File: src/rtl/p_decoder_pkg.sv
// Shared constants for the priority decoder pipeline: index width helper and
// the default one-hot seed.
package p_decoder_pkg;

   localparam int unsigned DEF_BW = 8;

   function automatic int unsigned idx_w(input int unsigned bw);
      return (bw < 2) ? 1 : $clog2(bw);
   endfunction

   localparam int unsigned        DEF_IW         = idx_w(DEF_BW);
   localparam logic [DEF_BW-1:0]  DEF_ONEHOT_LSB = DEF_BW'(1);

endpackage

File: src/rtl/p_decoder_comb.sv
// Combinational index-to-one-hot decoder; exact inverse of the priority encoder.
// The zero flag outranks the index, and an out-of-range index flags an error.
module p_decoder_comb
   import p_decoder_pkg::*;
#(
   parameter  int unsigned BW = DEF_BW,
   localparam int unsigned IW = idx_w(BW)
) (
   input  logic [IW-1:0] idx_i,
   input  logic          zero_i,
   output logic [BW-1:0] onehot_o,
   output logic          err_o
);

   localparam logic [BW-1:0] ONEHOT_LSB = BW'(1);

   logic in_range;
   assign in_range = 32'(idx_i) < BW;

   always_comb begin
      onehot_o = '0;
      err_o    = 1'b0;
      if (!zero_i) begin
         if (in_range) onehot_o = ONEHOT_LSB << idx_i;
         else          err_o    = 1'b1;
      end
   end

endmodule

File: src/rtl/p_decoder_pipe.sv
// Two-stage valid/ready pipeline around p_decoder_comb. S1 holds the raw index,
// S2 holds the decoded result and drives the outputs directly.
module p_decoder_pipe
   import p_decoder_pkg::*;
#(
   parameter  int unsigned BW = DEF_BW,
   localparam int unsigned IW = idx_w(BW)
) (
   input  logic          clk,
   input  logic          rst_n,
   input  logic          in_valid,
   output logic          in_ready,
   input  logic [IW-1:0] in_idx,
   input  logic          in_zero,
   output logic          out_valid,
   input  logic          out_ready,
   output logic [BW-1:0] out_onehot,
   output logic          out_err
);

   logic          v1_q, v1_d, v2_q, v2_d;
   logic [IW-1:0] idx_q, idx_d;
   logic          zero_q, zero_d;
   logic [BW-1:0] oh_q, oh_d;
   logic          err_q, err_d;
   logic [BW-1:0] dec_oh;
   logic          dec_err;
   logic          ready1, ready2;

   // An empty stage always accepts, so bubbles collapse under backpressure.
   assign ready2   = !v2_q | out_ready;
   assign ready1   = !v1_q | ready2;
   assign in_ready = ready1;

   p_decoder_comb #(.BW(BW)) u_dec (
      .idx_i    (idx_q),
      .zero_i   (zero_q),
      .onehot_o (dec_oh),
      .err_o    (dec_err)
   );

   always_comb begin
      v1_d   = v1_q;
      idx_d  = idx_q;
      zero_d = zero_q;
      v2_d   = v2_q;
      oh_d   = oh_q;
      err_d  = err_q;
      if (ready2) begin
         v2_d = v1_q;
         if (v1_q) begin
            oh_d  = dec_oh;
            err_d = dec_err;
         end
      end
      if (ready1) begin
         v1_d = in_valid;
         if (in_valid) begin
            idx_d  = in_idx;
            zero_d = in_zero;
         end
      end
   end

   always_ff @(posedge clk) begin
      if (!rst_n) begin
         v1_q   <= 1'b0;
         idx_q  <= '0;
         zero_q <= 1'b0;
         v2_q   <= 1'b0;
         oh_q   <= '0;
         err_q  <= 1'b0;
      end else begin
         v1_q   <= v1_d;
         idx_q  <= idx_d;
         zero_q <= zero_d;
         v2_q   <= v2_d;
         oh_q   <= oh_d;
         err_q  <= err_d;
      end
   end

   assign out_valid  = v2_q;
   assign out_onehot = oh_q;
   assign out_err    = err_q;

endmodule

File: config.mk
export PLATFORM = ihp-sg13g2
export DESIGN_NAME = p_decoder_pipe
export DESIGN_NICKNAME = d
export VERILOG_FILES = /design/src/rtl/p_decoder_pkg.sv /design/src/rtl/p_decoder_comb.sv /design/src/rtl/p_decoder_pipe.sv
export SDC_FILE = /design/constraint.sdc
export NUM_CORES = 1
export LEC_CHECK = 0
export BUFFER_PORTS_ARGS = -buffer_cell sg13g2_buf_4
export CAP_MARGIN = 20
export CELL_PAD_IN_SITES_DETAIL_PLACEMENT = 0
export CELL_PAD_IN_SITES_GLOBAL_PLACEMENT = 1
export CORE_MARGIN = 20
export CORE_UTILIZATION = 30
export CTS_CLUSTER_DIAMETER = 200
export DETAILED_ROUTE_END_ITERATION = 8
export HOLD_SLACK_MARGIN = 0.03
export PLACE_DENSITY = 0.61
export SLEW_MARGIN = 20
export SYNTH_ARGS = -nofsm -noshare
export SYNTH_HDL_FRONTEND = slang
export SYNTH_SLANG_ARGS = --single-unit
File: constraint.sdc
create_clock -name clk -period 0.8 [get_ports clk]
set_input_delay 0 -clock clk [delete_from_list [all_inputs] [get_ports clk]]
set_output_delay 0 -clock clk [all_outputs]
set_load 0.05 [all_outputs]
; After elaboration in Yosys (flattened, before gate mapping)
; Index checks and enable logic that the tools add are counted.
[word_totals]
out_inout_bits = 11
input_bits = 8
ff_bits = 14
wordCells = 13
[op_classes]
n_mux = 1
n_bitwise = 2
shift = 1
n_reduce_logical = 4
[op_table]
columns = operator, n
row1 = $mux 8, 1
row2 = $shl 1x3->8 const A, 1
row3 = $reduce_and 2->1, 2
row4 = $logic_not 1->1, 2
row5 = $or 1x1->1, 2

; Longest topological paths before layout
; Gate-level depths: netlist of the first run.
[depth]
ltp_word = 4
depth_mapped = 4
mapped_depth_nobuf = 3

; Modules after synthesis
; A second synthesis of the first run with hierarchy kept.
[unflattened]
cells_unflattened = 82
hier_area_um2 = 1386.2
[modules_own_cells]
columns = mod, area_per_inst_um2, cells_per_inst, n_inst, seq_area_each_um2
row1 = p_decoder_pipe, 1255.6, 68, 1, 734.8
row2 = p_decoder_comb, 130.6, 14, 1, 0.0

; Worst setup path after synthesis of the first run
; Ideal clock, no wire load.
[synth_path]
kind = flip-flop to flip-flop
startpoint = reg v2_q, in the netlist out_valid
endpoint = reg idx_q[0]
arrival_ps = 1183
stages_incl_launch_ff = 5
period_less_slack_ps = 1300
setup_ps = 118
path_buffers = 1
path_slack_ps = -500
required_ps = 682
cell_sequence = dfrbpq_1 nand3b_1 and2_1 buf_4 mux2_1
[synth_via]
elab_chain_cells = 4
[synth_lines]
columns = item, line
row1 = start: declaration, p_decoder_pipe.sv:21  ; logic v1_q, v1_d, v2_q, v2_d;
row2 = start signal: assignment, p_decoder_pipe.sv:77  ; v2_q <= v2_d;
row3 = $logic_not 1->1, p_decoder_pipe.sv:31  ; assign ready2 = !v2_q | out_ready;
row4 = $or 1x1->1, p_decoder_pipe.sv:31
row5 = $or 1x1->1, p_decoder_pipe.sv:32  ; assign ready1 = !v1_q | ready2;
row6 = via in_ready, p_decoder_pipe.sv:12  ; output logic in_ready,
row7 = $reduce_and 2->1 (no source line), n/a
row8 = end signal: assignment, p_decoder_pipe.sv:75  ; idx_q <= idx_d;
row9 = end: declaration, p_decoder_pipe.sv:22  ; logic [IW-1:0] idx_q, idx_d;
; The timed path passes the listed nets, and every way through them passes these cells.
; A chain may end at the register's enable or synchronous reset.

; Worst setup path in the final report of the first run
[layout_path]
startpoint = reg idx_q[1]
endpoint = reg oh_q[2], in the netlist out_onehot[2]
[layout_via]
elab_chain_cells = 2
[layout_lines]
columns = item, line
row1 = $shl 1x3->8, p_decoder_comb.sv:24  ; if (in_range) onehot_o = ONEHOT_LSB << idx_i;
row2 = $mux 8, p_decoder_comb.sv:23  ; if (!zero_i) begin
row3 = end signal: assignment, p_decoder_pipe.sv:78  ; oh_q <= oh_d;
row4 = end: declaration, p_decoder_pipe.sv:24  ; logic [BW-1:0] oh_q, oh_d;
; No other way between the ends.

==> metrics.md, run 1 <==
| Metric | Value |
|---|---|
| Req. time, crit path | `850 ps` |
| FMAX | `about 1.3 GHz` |
| Post-DP HPWL | `1760 um` |
| Initial antenna violation count | `0` |
| Full die area | `11000 um2` |
| Crit path DAT | `790 ps` |
| Drt total wl | `2250 um` |
| Root Driver | `buf_2` |
| Metal2 WL | `1170 um` |
| # H-tree levels | `1` |
| Die X | `about 100 um` |
| Wire length on Metal3 | `1050 um` |
| Layout cell share with drive strength beyond 1 | `28.4%` |
| Gr ovfl total | `0` |
| Filler instances | `roughly 250` |
| Core area | `3890 um2` |
| Clock slew at reported path FFs | `80 ps` |
| Setup-failing EPs final | `0` |
| Tap cell count | `0` |
| Leading cell type in the layout, fill and taps excluded | `buf_4` |
| Initial Util | `32.3%` |
| # clock sinks | `14` |
| 1st-pass router iterations | `2` |
| Crit share post-route | `93.4%` |
| TritonCTS Buffers | `3` |
| Post-layout min period | `between 700 and 800 ps` |
| Crit start category | `flip-flop` |
| WL Metal4 | `25 um` |
| Slew margin rel. | `93.0%` |
| Routed vias | `around 590` |
| Final hold violations | `0` |
| Least-Margin Pin Slew | `176 ps` |
| Leak Pwr | `between 100 and 150 nW` |
| Post-synth top area share | `54.6%` |
| Largest net degree at the start of global routing | `9` |
| Total track usage | `about 3.2%` |
| Synth area leaders | `dfrbpq_1, and2_1, nand4_1` |
| Critical path class | `flip-flop to flip-flop` |
| Drc violations | `0` |
| Synth warn | `1` |
| Max-fanout violation count | `0` |
| Mapped cell area | `1260 um2` |
| Worst hold slack | `72.8 ps` |
| Outcome | `completed` |
| Worst-path fanout max | `5` |
| Max Transition Viols Final | `0` |
| Crit end category | `flip-flop` |
| TritonCTS clock tree | `done` |
| PwrDens | `795 nW/um2` |
| Hold Path Class | `input port to flip-flop` |
| Number of I/O pins | `19` |
| Initial drt markers | `10` |
| Vias in the first global route | `637` |
| Clk_skew | `approximately 1.5 ps` |
| Mean Syn Cell Area | `17.4 um2` |
| Total power | `approximately 1.3 mW` |
| N_diodes | `0` |
| Cell variety after synth | `17` |
| RePlAce Congestion | `0.491` |
| Later-pin clock latency in the skew report | `roughly 170 ps` |
| Die height | `105 um` |
| VDD IR max | `about 3.7 mV` |
| Final cell count without fillers | `109` |
| Most frequent cells in the layout | `buf_4, tiehi, dfrbpq_1` |
| Yosys reg bits | `14` |
| Core Rows | `16` |
| Nets@finish | `118` |
| Post-Synthesis Cells | `slightly above 70` |
| Area grow syn2layout | `35.3%` |
| Final ANT Viol Nets | `0` |
| Vias per cell | `5.38` |
| DR WL/cell | `just over 20 um` |
| CTS Buffer Depth | `2` |
| # port buffers | `17` |
| Max_cap viols | `0` |
| Placed Instances | `103` |
| First-pass GRT wire length | `3770 um` |
| Register area share after synthesis | `54.6%` |
| Synth area leader | `dfrbpq_1` |
critical path, stage by stage (launching register included):
cell      delay, ps
dfrbpq_2        230
nor2b_1         130
nand4_1         150
a21oi_1         110
state kept, by name, summed over array words and instances (netlist names):
register and flops:
v1_q 1, idx_q 3, out_onehot 8, out_valid 1, zero_q 1
cell type report:
cell class,count,area (um2),share of cell area (%)
Multi-Input combinational cell,48,508,29.9
Sequential cell,14,691,40.7
Inverter,4,21.8,1.28
Timing Repair Buffer,24,334,19.7
Clock buffer,4,34.5,2.03
Tie cell,15,109,6.41
metal layers:
layer / up-vias / GRT usage [%] / share of wire, %
Metal1: 318 / - / -
Metal2: 264 / 7.95 / 52
Metal3: 4 / 5.20 / 47
Metal4: 0 / 0 / 1.1
Metal5: - / 0 / 0
stage by stage:
| stage | setup slack [ps] | util [%] | setup TNS (ps) | cell area (um2) |
|---|---|---|---|---|
| global route | -8.81 | 43.7 | -8.81 | 1700 |
| CTS | 21.7 | 43.2 | 0 | 1680 |
| global placement | 46.3 | 41.5 | 0 | 1610 |
| finish | 52.4 | 43.7 | 0 | 1700 |
| floorplan | -375 | - | -1660 | 1350 |
| detailed placement | 54.6 | 41.5 | 0 | 1610 |
cells in the mapped netlist:
master     n
dfrbpq_1  14
and2_1    10
a21oi_1    9
o21ai_1    9
nand4_1    8
inv_1      4
mux2_1     4
nor2b_1    3
buf_1      2
nor2_1     2
buf_2      1
buf_4      1
nand2b_2   1
nand3b_1   1
nor2b_2    1
tiehi      1
tielo      1
power by group:
part | total, mW | switching, mW | internal (mW)
Sequential | 0.980 | 0.0133 | 0.966
Combinational | 0.143 | 0.0739 | 0.0693
Clock | 0.227 | 0.137 | 0.0894
Total | 1.35 | 0.224 | 1.12
worst paths after layout:
path / startpoint / end / slack (ps) / cells past startpoint
worst max-delay path: idx_q[1] / out_onehot[2] / 50 / 3
worst min-delay path: in_idx[1] / idx_q[1] / 70 / 3
worst max register to register: idx_q[1] / out_onehot[2] / 50 / 3
worst min register to register: out_onehot[6] / out_onehot[6] / 320 / 2
cells by family after synthesis:
logic type      Yosys count  share of synthesized area (%)
compound gates           18                           13.0
buf+inv                   8                           4.77
flops                    14                           54.6
mux                       4                           5.78
other cells               2                           1.16
simple gates             26                           20.7
timing repair:
| action | in CTS | in global routing |
|---|---|---|
| hold endpoints to repair | 2 | 0 |
| endpoints found under the setup margin | 0 | 9 |
| setup buffers | 0 | 0 |
| gates resized for setup | 0 | 7 |
| hold buffers | 2 | 0 |
Power figures use the tool's default switching activity.
==> run 2, diff against run 1 <==
--- a/config.mk
+++ b/config.mk
@@ -15,6 +15,7 @@
 export DETAILED_ROUTE_END_ITERATION = 8
 export HOLD_SLACK_MARGIN = 0.03
 export PLACE_DENSITY = 0.61
+export RECOVER_POWER = 25
 export SLEW_MARGIN = 20
 export SYNTH_ARGS = -nofsm -noshare
 export SYNTH_HDL_FRONTEND = slang
==> run 2 against run 1 <==
Compared with the run above:
- global-route usage is the same
- power shrank 0.21%
- setup slack gained 3.6 ps
- sequential share of layout area grew 0.89 points
- utilization shrank 0.93 points
- highest routed layer unchanged
- largest cell class unchanged
- first-iteration DRC count shrank 20%
- combinational power is essentially flat
- critical path type unchanged
- wire length grew 0.13%
- sequential cell count is the same
- clock power is essentially flat
- via count grew 0.85%
==> metrics.md, run 2 (same netlist as run 1, synthesis figures left out) <==
| Metric | Value |
|---|---|
| Outcome | `completed` |
| Core area | `3890 um2` |
| Crit path DAT | `790 ps` |
| Crit start category | `flip-flop` |
| FMAX | `1.34 GHz` |
| Initial antenna violation count | `0` |
| Placed inst area | `1610 um2` |
| Post-CTS setup buffers | `0` |
| Initial Util | `between 30% and 40%` |
| Design area | `1660 um2` |
| Crit share post-route | `93.0%` |
| TritonCTS clock tree | `done` |
| Vias per cell | `5.42` |
| Filler instances | `250` |
| 1st-pass router iterations | `2` |
| Vias in the first global route | `637` |
| Later-pin clock latency in the skew report | `170 ps` |
| PwrDens | `810 nW/um2` |
| N_diodes | `0` |
| Total track usage | `approximately 3.2%` |
| Max-fanout violation count | `0` |
| # port buffers | `17` |
| Worst hold slack | `72.3 ps` |
| Hold Path Class | `input port to flip-flop` |
| Leading cell type in the layout, fill and taps excluded | `tiehi` |
| Final core utilization | `between 40% and 50%` |
| Largest net degree at the start of global routing | `9` |
| Critical path class | `flip-flop to flip-flop` |
| RePlAce Congestion | `~0.5` |
| Final ANT Viol Nets | `0` |
| Total power | `1.35 mW` |
| Gr ovfl total | `0` |
| Setup-failing EPs final | `0` |
| Req. time, crit path | `850 ps` |
| Layout cell share with drive strength beyond 1 | `23.9%` |
| Max reg flops | `8` |
| Leak Pwr | `146 nW` |
| Die height | `roughly 100 um` |
| Worst-path fanout max | `5` |
| Max_cap viols | `0` |
| Initial drt markers | `8` |
| Area grow syn2layout | `32.4%` |
| Least-Margin Pin Slew | `222 ps` |
| Drc violations | `0` |
| Number of I/O pins | `19` |
| First-pass GRT wire length | `3770 um` |
| Most frequent cells in the layout | `tiehi, buf_4, dfrbpq_1` |
| Nets@finish | `118` |
| TritonCTS Buffers | `3` |
| Max Transition Viols Final | `0` |
| # H-tree levels | `1` |
| Clock slew at reported path FFs | `80 ps` |
| Crit end category | `flip-flop` |
| # clock sinks | `14` |
| VDD IR max | `3.60 mV` |
| Tap cell count | `0` |
| Slew margin rel. | `91.1%` |
| Clk_skew | `about 1.9 ps` |
| Root Driver | `buf_2` |
| Drt total wl | `2250 um` |
| Full die area | `11000 um2` |
| CTS Buffer Depth | `2` |
| Post-DP HPWL | `1760 um` |
| DR WL/cell | `between 20 and 25 um` |
| Post-layout min period | `roughly 740 ps` |
| Die X | `roughly 100 um` |
| Core Rows | `16` |
| Routed vias | `591` |
| Final hold violations | `0` |
==> run 2: cell types whose count changed in the layout (fill, tap and decap cells not counted) <==
cell | previous run | this run
buf_1 | 4 | 9
buf_4 | 17 | 12
==> run 2: what timing repair did <==
action	in CTS	in global routing
resized for setup	0	7
setup endpoints to repair	0	9
hold endpoints to repair	2	0
hold buffers	2	0
==> run 2: critical path: stages (launching register included) <==
cell and delay (ps):
dfrbpq_2 230, nor2b_1 130, nand4_1 150, a21oi_1 110
==> run 2: final timing paths <==
check,slack (ps),depth (start not counted),startpoint,end
setup / recovery,60,3,idx_q[1],out_onehot[2]
setup reg to reg,60,3,idx_q[1],out_onehot[2]
hold / removal,70,3,in_idx[1],idx_q[1]
hold reg to reg,310,2,out_onehot[6],out_onehot[6]
==> run 2: layout make-up <==
type,instances,area [um2],area share [%]
inverter,4,21.8,1.31
timing repair buffer,24,298,17.9
tie,15,109,6.55
sequential,14,691,41.6
multi-input combinational,48,508,30.6
clock buffer,4,34.5,2.07
==> run 2: power breakdown <==
group | switching (mW) | internal, mW
clock network | 0.138 | 0.0895
logic | 0.0741 | 0.0660
registers | 0.0130 | 0.966
==> run 2: metrics by stage <==
stage	setup slack (ps)	instances	TNS, ps
after floorplan	-375	85	-1660
after global placement	46.3	103	0
after detailed placement	54.6	103	0
after CTS	21.7	109	0
after global routing	-8.81	109	-8.81
final	56.0	109	0
==> run 2: routing by layer <==
metal / vias up / wire (um) / GRT usage, %
Metal5: - / 0 / 0
Metal2: 269 / 1180 / 7.95
Metal4: 0 / 25 / 0
Metal1: 318 / - / -
Metal3: 4 / 1040 / 5.20
